<file path="config.mk">
export PLATFORM = asap7
export DESIGN_NAME = replay_buffer_flat
export DESIGN_NICKNAME = d
export VERILOG_FILES = /design/src/rtl/dll_pkg.sv /design/src/rtl/replay_buffer_if.sv /design/src/rtl/replay_buffer_timer.sv /design/src/rtl/replay_buffer.sv /design/src/flat_wrapper.sv
export SDC_FILE = /design/constraint.sdc
export NUM_CORES = 2
export LEC_CHECK = 0
export BUFFER_PORTS_ARGS = -buffer_cell BUFx2_ASAP7_75t_R
export CAP_MARGIN = 20
export CORE_ASPECT_RATIO = 1.1
export CORE_UTILIZATION = 55
export CORNER = BC
export CTS_CLUSTER_DIAMETER = 30
export CTS_CLUSTER_SIZE = 12
export DETAILED_ROUTE_END_ITERATION = 6
export GPL_TIMING_DRIVEN = 0
export MAX_ROUTING_LAYER = M5
export PLACE_DENSITY = 0.87
export SLEW_MARGIN = 20
export SYNTH_ARGS = -nofsm -noshare
export SYNTH_HDL_FRONTEND = slang
export SYNTH_SLANG_ARGS = --single-unit
</file>
<file path="constraint.sdc">
# times in ps, capacitances in fF
create_clock -name clk -period 579 [get_ports clk]
set_input_delay 115.8 -clock clk [delete_from_list [all_inputs] [get_ports clk]]
set_output_delay 115.8 -clock clk [all_outputs]
set_load 0.5 [all_outputs]
</file>
<file path="src/rtl/dll_pkg.sv">
// Data-link-layer shared types: framed TLP layout, sequence helpers, replay states.
// Pure declarations; no latency or flow control of its own.
package dll_pkg;

  localparam int SEQ_W   = 12;
  localparam int SEQ_MSB = 123;
  localparam int SEQ_LSB = 112;
  localparam int TLP_W   = 96;
  localparam int LCRC_W  = 16;

  typedef struct packed {
    logic [3:0]        rsvd;
    logic [SEQ_W-1:0]  seq;
    logic [TLP_W-1:0]  payload;
    logic [LCRC_W-1:0] lcrc;
  } tlp_t;

  typedef enum logic {
    TX_NORMAL,
    TX_REPLAY
  } tx_state_t;

  // Forward distance from from_seq to to_seq in the 12-bit sequence space.
  function automatic logic [SEQ_W-1:0] seq_dist(input logic [SEQ_W-1:0] from_seq,
                                                input logic [SEQ_W-1:0] to_seq);
    return to_seq - from_seq;
  endfunction

endpackage

</file>
<file path="src/rtl/replay_buffer_if.sv">
// Replay buffer bus: TLP in (valid/ready), TLP out (valid/ready), ACK/NAK DLLP and status.
// Wires only; the master modport drives TLPs and DLLPs, the slave modport is the buffer.
interface replay_buffer_if
  import dll_pkg::*;
#(
  parameter int DATA_W = 128,
  parameter int ADDR_W = 4
);
  logic              in_valid;
  logic [DATA_W-1:0] in_data;
  logic              in_ready;
  logic              out_valid;
  logic [DATA_W-1:0] out_data;
  logic              out_ready;
  logic              dllp_valid;
  logic              dllp_nak;
  logic [SEQ_W-1:0]  dllp_seq;
  logic              replay_active;
  logic              retrain;
  logic [ADDR_W:0]   count;

  modport master (
    output in_valid, in_data, out_ready, dllp_valid, dllp_nak, dllp_seq,
    input  in_ready, out_valid, out_data, replay_active, retrain, count
  );

  modport slave (
    input  in_valid, in_data, out_ready, dllp_valid, dllp_nak, dllp_seq,
    output in_ready, out_valid, out_data, replay_active, retrain, count
  );
endinterface

</file>
<file path="src/rtl/replay_buffer_timer.sv">
// Replay timer plus replay_num; expire is combinational, retrain pulses the cycle after the 4th trigger.
// No flow control: clear/enable come from the buffer every cycle.
module replay_timer #(
  parameter int TIMEOUT = 1024
) (
  input  logic clk,
  input  logic rst,
  input  logic clr,
  input  logic en,
  input  logic trig,
  input  logic purge,
  output logic expire,
  output logic retrain
);
  localparam int TW = $clog2(TIMEOUT);

  logic [TW-1:0] tmr;
  logic [1:0]    replay_num;

  assign expire = en && (tmr == TW'(TIMEOUT - 1));

  always_ff @(posedge clk or posedge rst) begin
    if (rst)      tmr <= '0;
    else if (clr) tmr <= '0;
    else if (en)  tmr <= tmr + TW'(1);
  end

  // A purging NAK resets the attempt count before its own replay is counted.
  always_ff @(posedge clk or posedge rst) begin
    if (rst) begin
      replay_num <= '0;
      retrain    <= 1'b0;
    end else begin
      retrain <= 1'b0;
      if (trig) begin
        if (!purge && replay_num == 2'd3) begin
          replay_num <= '0;
          retrain    <= 1'b1;
        end else begin
          replay_num <= (purge ? 2'd0 : replay_num) + 2'd1;
        end
      end else if (purge) begin
        replay_num <= '0;
      end
    end
  end
endmodule

</file>
<file path="src/rtl/replay_buffer.sv">
// Retains transmitted TLPs until ACKed; replays from oldest on NAK/timeout. out_data is a
// combinational read of mem[rd]; in_ready drops when DEPTH entries are unacknowledged.
module replay_buffer
  import dll_pkg::*;
#(
  parameter int DATA_W  = 128,
  parameter int DEPTH   = 16,
  parameter int ADDR_W  = 4,
  parameter int TIMEOUT = 1024
) (
  input logic            clk,
  input logic            rst,
  replay_buffer_if.slave bus
);
  logic [DATA_W-1:0] mem [DEPTH];
  logic [ADDR_W:0]   head, rd, tail, replay_end;
  logic [ADDR_W:0]   cnt, n_eff, head_n, rd_adv, rd_n, remain;
  logic [SEQ_W-1:0]  head_seq, n;
  logic              wr, tx, purge, nak_trig, expire, trigger, replay_done, retrain;
  tx_state_t         state, state_n;

  assign cnt      = tail - head;
  assign wr       = bus.in_valid && bus.in_ready;
  assign tx       = bus.out_valid && bus.out_ready;
  assign head_seq = mem[head[ADDR_W-1:0]][SEQ_MSB:SEQ_LSB];
  assign n        = seq_dist(head_seq, bus.dllp_seq) + SEQ_W'(1);

  // n == 0 means the DLLP acknowledges a TLP already purged.
  assign purge    = bus.dllp_valid && (cnt != '0) && (n != '0) && (n <= SEQ_W'(cnt));
  assign n_eff    = purge ? n[ADDR_W:0] : '0;
  assign head_n   = head + n_eff;
  assign remain   = cnt - n_eff;
  assign nak_trig = bus.dllp_valid && bus.dllp_nak && (remain != '0);
  assign trigger  = nak_trig || (expire && !purge);
  assign rd_adv   = rd + (ADDR_W+1)'(tx);

  always_comb begin
    rd_n = rd_adv;
    if (trigger || (purge && ((rd_adv - head) < n_eff))) rd_n = head_n;
  end

  // An ACK may purge past the replay end mark, which also finishes the replay.
  assign replay_done = (rd_n == replay_end) || (purge && ((replay_end - head) <= n_eff));

  always_ff @(posedge clk or posedge rst) begin
    if (rst) state <= TX_NORMAL;
    else     state <= state_n;
  end

  always_comb begin
    state_n = state;
    case (state)
      TX_NORMAL: if (trigger) state_n = TX_REPLAY;
      TX_REPLAY: if (!trigger && replay_done) state_n = TX_NORMAL;
      default:   state_n = TX_NORMAL;
    endcase
  end

  always_comb begin
    bus.replay_active = (state == TX_REPLAY);
  end

  always_ff @(posedge clk or posedge rst) begin
    if (rst) begin
      head       <= '0;
      rd         <= '0;
      tail       <= '0;
      replay_end <= '0;
    end else begin
      head <= head_n;
      rd   <= rd_n;
      tail <= tail + (ADDR_W+1)'(wr);
      if (trigger) replay_end <= tail;
    end
  end

  always_ff @(posedge clk) begin
    if (wr) mem[tail[ADDR_W-1:0]] <= bus.in_data;
  end

  replay_timer #(.TIMEOUT(TIMEOUT)) u_timer (
    .clk    (clk),
    .rst    (rst),
    .clr    ((cnt == '0) || purge || trigger),
    .en     ((cnt != '0) && (state == TX_NORMAL)),
    .trig   (trigger),
    .purge  (purge),
    .expire (expire),
    .retrain(retrain)
  );

  assign bus.in_ready  = cnt < (ADDR_W+1)'(DEPTH);
  assign bus.out_valid = (rd != tail);
  assign bus.out_data  = mem[rd[ADDR_W-1:0]];
  assign bus.count     = cnt;
  assign bus.retrain   = retrain;
endmodule

</file>
<file path="src/flat_wrapper.sv">
// flat-port wrapper written by rule: the top's interface ports become plain ports
module replay_buffer_flat import dll_pkg::*;
#(
  parameter int DATA_W  = 128,
  parameter int DEPTH   = 16,
  parameter int ADDR_W  = 4,
  parameter int TIMEOUT = 1024
)
  (clk, rst, bus_in_valid, bus_in_data, bus_out_ready, bus_dllp_valid, bus_dllp_nak, bus_dllp_seq, bus_in_ready, bus_out_valid, bus_out_data, bus_replay_active, bus_retrain, bus_count);
  replay_buffer_if #(.DATA_W(DATA_W), .ADDR_W(ADDR_W)) bus_i ();
  input logic clk;
  input logic rst;
  input wire logic [$bits(bus_i.in_valid)-1:0] bus_in_valid;
  input wire logic [$bits(bus_i.in_data)-1:0] bus_in_data;
  input wire logic [$bits(bus_i.out_ready)-1:0] bus_out_ready;
  input wire logic [$bits(bus_i.dllp_valid)-1:0] bus_dllp_valid;
  input wire logic [$bits(bus_i.dllp_nak)-1:0] bus_dllp_nak;
  input wire logic [$bits(bus_i.dllp_seq)-1:0] bus_dllp_seq;
  output wire logic [$bits(bus_i.in_ready)-1:0] bus_in_ready;
  output wire logic [$bits(bus_i.out_valid)-1:0] bus_out_valid;
  output wire logic [$bits(bus_i.out_data)-1:0] bus_out_data;
  output wire logic [$bits(bus_i.replay_active)-1:0] bus_replay_active;
  output wire logic [$bits(bus_i.retrain)-1:0] bus_retrain;
  output wire logic [$bits(bus_i.count)-1:0] bus_count;
  assign bus_i.in_valid = bus_in_valid;
  assign bus_i.in_data = bus_in_data;
  assign bus_i.out_ready = bus_out_ready;
  assign bus_i.dllp_valid = bus_dllp_valid;
  assign bus_i.dllp_nak = bus_dllp_nak;
  assign bus_i.dllp_seq = bus_dllp_seq;
  assign bus_in_ready = bus_i.in_ready;
  assign bus_out_valid = bus_i.out_valid;
  assign bus_out_data = bus_i.out_data;
  assign bus_replay_active = bus_i.replay_active;
  assign bus_retrain = bus_i.retrain;
  assign bus_count = bus_i.count;
  replay_buffer #(.DATA_W(DATA_W), .DEPTH(DEPTH), .ADDR_W(ADDR_W), .TIMEOUT(TIMEOUT)) u_core (.clk(clk), .rst(rst), .bus(bus_i));
endmodule
</file>
# Word level (Yosys, flattened, before mapping)
# Memories as Yosys holds them, arrays and structs flattened.
# Index checks and enable logic that the tools add are counted.
[op_classes]
add_sub_neg = 11
n_lt_le_gt_ge = 4
eq_ne = 4
muxes = 14
bitwise = 1
n_reduce_logical = 26
[ops]
columns = ["op", "n"]
rows = [
  ["10-bit 2-to-1 mux", 2],
  ["5-bit subtractor", 4],
  ["1-bit logical AND", 14],
  ["12-bit by 1-bit adder with 12-bit output, second input constant", 1],
  ["12-bit by 5-bit less-or-equal comparator with 1-bit output", 1],
  ["12-bit nonzero test", 1],
  ["12-bit subtractor", 1],
  ["10-bit by 1-bit adder with 10-bit output, second input constant", 1],
  ["5-bit by 1-bit adder with 5-bit output", 2],
  ["10-bit equality test, second input constant", 1],
  ["5-bit 2-to-1 mux", 2],
  ["5-bit nonzero test", 2],
  ["1-bit 2-to-1 mux", 6],
  ["2-bit 2-to-1 mux", 3],
  ["5-bit adder", 1],
  ["5-bit equality test", 1],
  ["5-bit less-or-equal comparator", 1],
  ["5-bit zero test", 1],
  ["1-bit logical OR", 5],
  ["5-bit < comparator", 1],
  ["5-bit < comparator, second input constant", 1],
  ["5-bit inequality test", 1],
  ["2-bit by 1-bit adder with 2-bit output, second input constant", 1],
  ["2-bit equality test, second input constant", 1],
  ["other kinds (4)", 5],
]
[word_totals]
ff_bits = 34
ram_bits = 2048
inputBits = 146
mem_count = 1
[mem_list]
columns = ["memory", "words", "width", "read_ports", "rd_ports_with_merged_regs", "wr", "line_no", "source"]
rows = [
  ["u_core.mem", 16, 128, 2, 0, 1, "replay_buffer.sv:15", "logic [DATA_W-1:0] mem [DEPTH];"],
]

# Logic depth before layout (Yosys ltp)
# An unclocked memory read counts as a cell.
[logic_depth]
depth_word = 18
mapped_depth = 28
mapped_depth_nobuf = 24

# Hierarchy
# Synthesis repeated with hierarchy kept, for this count alone.
[unflattened]
cells_unflattened = 11739
hier_area_um2 = 1450.214
[by_module_without_submodules]
columns = ["module", "instances", "cells_each", "area_per_inst_um2", "seq_area_each_um2"]
rows = [
  ["replay_buffer", 1, 11682, 1441.131, 605.157],
  ["replay_timer", 1, 57, 9.083, 4.928],
]

# Worst setup path before layout
# OpenSTA, ideal clock, no wires.
[synth_path]
path_type = "register to register"
start = "reg u_core.head[1]"
end = "reg u_core.state (netlist: u_core.bus.replay_active)"
arrival_ps = 642.8
slack_ps = -78.5
path_stages_with_launch = 27
synth_period_minus_slack_ps = 657.5
cell_sequence = "DFFASRHQNx1 > BUFx2 > BUFx2 > OA211x2 > OA33x2 > AND2x2 > XNOR2x2 > NOR2x1 > FAx1 > AOI211x1 > AO221x1 > AO221x2 > XNOR2x1 > OR5x1 > BUFx3 > OR2x2 > OR5x1 > FAx1 > INVx1 > FAx1 > INVx1 > FAx1 > XNOR2x2 > XNOR2x2 > OA21x2 > XNOR2x1 > OA31x2"
[synth_via]
elab_cells_between_ends = 35
[synth_rtl]
columns = ["element", "line_no", "source"]
rows = [
  ["from (decl)", "replay_buffer.sv:16", "logic [ADDR_W:0] head, rd, tail, replay_end;"],
  ["from (signal assigned)", "replay_buffer.sv:70", "head <= head_n;"],
  ["parallel branches: the longest is 7 deep, another holds memory read 16 x 128 bit", "n/a", ""],
  ["5-bit adder *", "replay_buffer.sv:31", "assign head_n = head + n_eff;"],
  ["via u_core.head_n[4]", "replay_buffer.sv:17", "logic [ADDR_W:0] cnt, n_eff, head_n, rd_adv, rd_n, remain;"],
  ["5-bit 2-to-1 mux *", "replay_buffer.sv:39", "if (trigger || (purge && ((rd_adv - head) < n_eff))) rd_n = head_n;"],
  ["via u_core.rd_n[4]", "replay_buffer.sv:17", ""],
  ["5-bit equality test *", "replay_buffer.sv:43", "assign replay_done = (rd_n == replay_end) || (purge && ((replay_end - head) <= n_eff));"],
  ["1-bit logical OR *", "replay_buffer.sv:43", ""],
  ["1-bit logical AND *", "replay_buffer.sv:54", "TX_REPLAY: if (!trigger && replay_done) state_n = TX_NORMAL;"],
  ["1-bit 2-to-1 mux *", "replay_buffer.sv:54", ""],
  ["1-bit one-hot mux with 2 select lines *", "replay_buffer.sv:52", "case (state)"],
  ["via u_core.state_n", "replay_buffer.sv:20", "tx_state_t state, state_n;"],
  ["to (signal assigned)", "replay_buffer.sv:47", "else state <= state_n;"],
  ["to (decl)", "replay_buffer.sv:20", ""],
]
# Mark *: on every way through the listed nets, which the timed path passes.
# A chain may end at the register's enable or synchronous reset.

# Worst setup path after layout
[layout_path]
start = "reg u_core.head[0]"
end = "reg u_core.state (netlist: u_core.bus.replay_active)"
# The elaborated chain is that of the path after synthesis.

==> summary.md <==
| Metric | Value |
|---|---|
| Port Buffer Count | 282 |
| Commonest cells post-synth | AO21x1 (2799), NOR2x1 (2080), DFFHQNx1 (2048) |
| Global-route usage over all layers | 29.8% |
| Crit. Startpoint | u_core.head[0] |
| Post-Syn Instances | 11600 |
| Failing checks | setup timing |
| FF+latch count, synth | 2082 |
| Non-Filler Instances | 12700 |
| Cell area after synthesis | 1440 µm² |
| NumNets Final | 12400 |
| Vias in the first global route | 102000 |
| CTS tree | done |
| Worst Hold Class | primary input to flip-flop |
| Final WL | 57100 µm |
| Launching point of the worst reg2reg path | u_core.head[0] |
| Final setup fails | 33 |
| Relative max-transition margin | 33.8% |
| Mapped Avg Cell Area | 0.124 µm² |
| Post-CTS Hold Fix Bufs | 0 |
| Clock Path Buffers | 4 |
| Worst r2r dst | u_core.bus.replay_active |
| Worst Setup End Kind | flip-flop |
| Cell Pwr Density | 21600 nW/µm² |
| R2R setup slack | -72 ps |
| Unique masters post-synth | 50 |
| Gr ovfl total | 0 |
| Pre-CTS setup slack | -128 ps |
| Hold EP | u_core.mem[11][74] |
| WS Path Type | flip-flop to flip-flop |
| CTS buffer count | 199 |
| Synth area leaders | DFFHQNx1 (41%), AO21x1 (17%), NOR2x1 (13%), OA211x2 (6.2%), BUFx2 (5.3%) |
| Synth top area share | 41.5% |
| Fmax | 1.54 GHz |
| Most frequent cell after synthesis | AO21x1 |
| Minimum clock period | 651 ps |
| Slew Viols, Final | 0 |
| Worst-path fanout max | 10 |
| First-pass iteration count of the detailed router | 7 |
| Via density | 9.82 |
| Sum of negative setup slack | -393 ps |
| Yosys top cell by area | DFFHQNx1 |
| Ys Warns | 1 |
| Worst skew pair latency | 106 ps |
| DIE AREA | 2830 µm² |
| Final hold vios | 0 |
| VDD IR max | 14.4 mV |
| R2R depth | 26 |
| DRC | 0 |
| Max_cap viols | 0 |
| DR vias | 125000 |
| DP HPWL | 39100 µm |
| RSZ-0062 raised after global routing | yes |
| Post-DRT Antenna Nets | 0 |
| Root Driver | BUFx16f |
| Starting Density | 55.3% |
| Die W | 50.8 µm |
| Final Cycle Share | 113% |
| # IOs | 283 |
| H-tree Lvls | 4 |
| Lkg Pwr | 1010 nW |
| Worst EP arrival | 741 ps |
| Setup ws final | -72.5 ps |
| Worst setup SP type | flip-flop |
| Filler instances | 11700 |
| Share of cells above drive strength 1 | 24.7% |
| Diodes inserted | 0 |
| Worst Hold Depth | 2 |
| Slew @ Worst Pin | 212 ps |
| Outcome | finished, violations left |
| Hold_sp | bus_in_data[74] |
| Final clock skew | 10.3 ps |
| Wirelength per Cell | 4.50 µm |
| Placed Cells incl. Taps | 12500 |
| CP required | 668 ps |
| First-pass GRT wire length | 75200 µm |
| Reg clk slew, reported paths | 11 ps |
| Number of cell rows | 198 |
| Final Wtd Congestion | 0.836 |
| Sink Count | 2082 |
| Synth async-reset ratio | 1.63% |
| Post-synthesis sequential area ratio | 42.4% |
| Core area | 2600 µm² |
| Synth Flop Type | DFFHQNx1 |
| Die H | 55.7 µm |
| Largest net degree at the start of global routing | 35 |
| Area Growth Syn to Fin | 8.96% |
| Starting DRT DRC Count | 4408 |
metal layers:
layer  part of all wire, %  vias to the layer above  routed length (µm)  GRT usage [%]
M2                      24                    64400               13500           43.8
M5                     8.9                        0                5090           11.3
M1                       -                    39400                   -              -
M3                      44                    17400               25400           45.0
M7                       0                        -                   0              -
M6                       0                        0                   0              -
M4                      23                     3587               13100           13.2
state kept, by name, indices dropped and copies added (netlist names):
name,cells
u_core.head,5
u_core.tail,5
u_core.bus.replay_active,1
u_core.mem,2048
u_core.rd,5
u_core.u_timer.tmr,10
u_core.u_timer.retrain,1
u_core.replay_end,5
u_core.u_timer.replay_num,2
final cells by class:
| class | count | area (µm²) | share of cell area (%) |
|---|---|---|---|
| buffer | 1058 | 79.0 | 5.03 |
| clock buffer | 207 | 86.4 | 5.51 |
| timing repair buffer | 315 | 23.8 | 1.52 |
| multi-input combinational | 7743 | 718 | 45.8 |
| inverter | 763 | 33.4 | 2.13 |
| tie | 34 | 1.49 | 0.0948 |
| clock inverter | 6 | 2.06 | 0.131 |
| tap | 496 | 14.5 | 0.922 |
| sequential | 2082 | 610 | 38.9 |
stage by stage:
stage / hold WS, ps / total power [W] / util (%) / instance area (µm²)
floorplan: 46.1 / 0.0227 / - / 1440
global placement: 47.2 / 0.0261 / 56.7 / 1480
detailed placement: 47.5 / 0.0263 / 56.7 / 1480
CTS: 6.46 / 0.0330 / 60.2 / 1570
global route: 24.5 / 0.0339 / 60.2 / 1570
finish: 27.8 / 0.0338 / 60.2 / 1570
cell usage in the layout (no fill, tap or decap), drive strengths merged, types with 4 or more instances in the layout:
cell type,n
AND2,304
AND3,139
AND4,10
AO21,2800
AO22,10
AO221,11
AO32,7
AOI21,35
AOI211,11
AOI22,11
BUF,1580
CKINVDC,4
DFFASRHQN,34
DFFHQN,2048
FA,13
INV,765
MAJ,7
NAND2,791
NAND3,6
NOR2,2081
OA21,126
OA211,769
OA22,4
OA33,8
OAI21,122
OR2,139
OR3,250
OR4,12
OR5,11
TIEHI,34
XNOR2,34
XOR2,22
timing repair:
item / CTS / global route
setup endpoints to repair: 47 / 26
pin swaps: 16 / 20
gates cloned: 3 / 0
setup buffers: 26 / 6
resized for setup: 23 / 4
worst max-delay path by stage:
stage                                     endpoint  slack [ps]  depth (start not counted)
final                     u_core.bus.replay_active         -72                         26
after detailed placement  u_core.bus.replay_active        -128                         22
after global placement    u_core.bus.replay_active        -125                         22
after CTS                 u_core.bus.replay_active         -62                         28
after floorplan           u_core.bus.replay_active         -54                         26
after global routing      u_core.bus.replay_active         -79                         27
cell families after synthesis:
kind of cell	Yosys count	synth area share [%]
and+or+nand+nor	3746	22.9
AOI/OAI and AO/OA	3920	26.1
other	1	0.00304
xor gates and xnor gates	56	0.627
buffers and inverters	1822	7.76
DFF	2082	42.4
adders and majority gates	20	0.248
report_power, final:
| part | leakage (nW) | switching [W] | total (W) | internal, W |
|---|---|---|---|---|
| logic | 649 | 0.00843 | 0.0159 | 0.00749 |
| registers | 274 | 0.00173 | 0.0111 | 0.00939 |
| clock network | 91.1 | 0.00226 | 0.00680 | 0.00454 |
| total | 1010 | 0.0124 | 0.0338 | 0.0214 |
critical path: stages, from the launching register on:
cell and delay (ps):
DFFASRHQNx1 46, BUFx12 23, BUFx3 18, INVx3 12, BUFx3 25, AO21x1 22
AOI22x1 23, AOI211x1 25, OR4x1 37, XOR2x2 32, AND5x1 29, AO221x2 26
OAI21x1 7, AO221x1 23, BUFx2 23, OR2x2 22, OR5x1 36, FAx1 19
INVx1 13, FAx1 18, INVx1 14, FAx1 20, XNOR2x2 31, XNOR2x2 22
OA21x2 18, XNOR2x1 16, OA31x2 22
(Power assumes the default switching activity.)
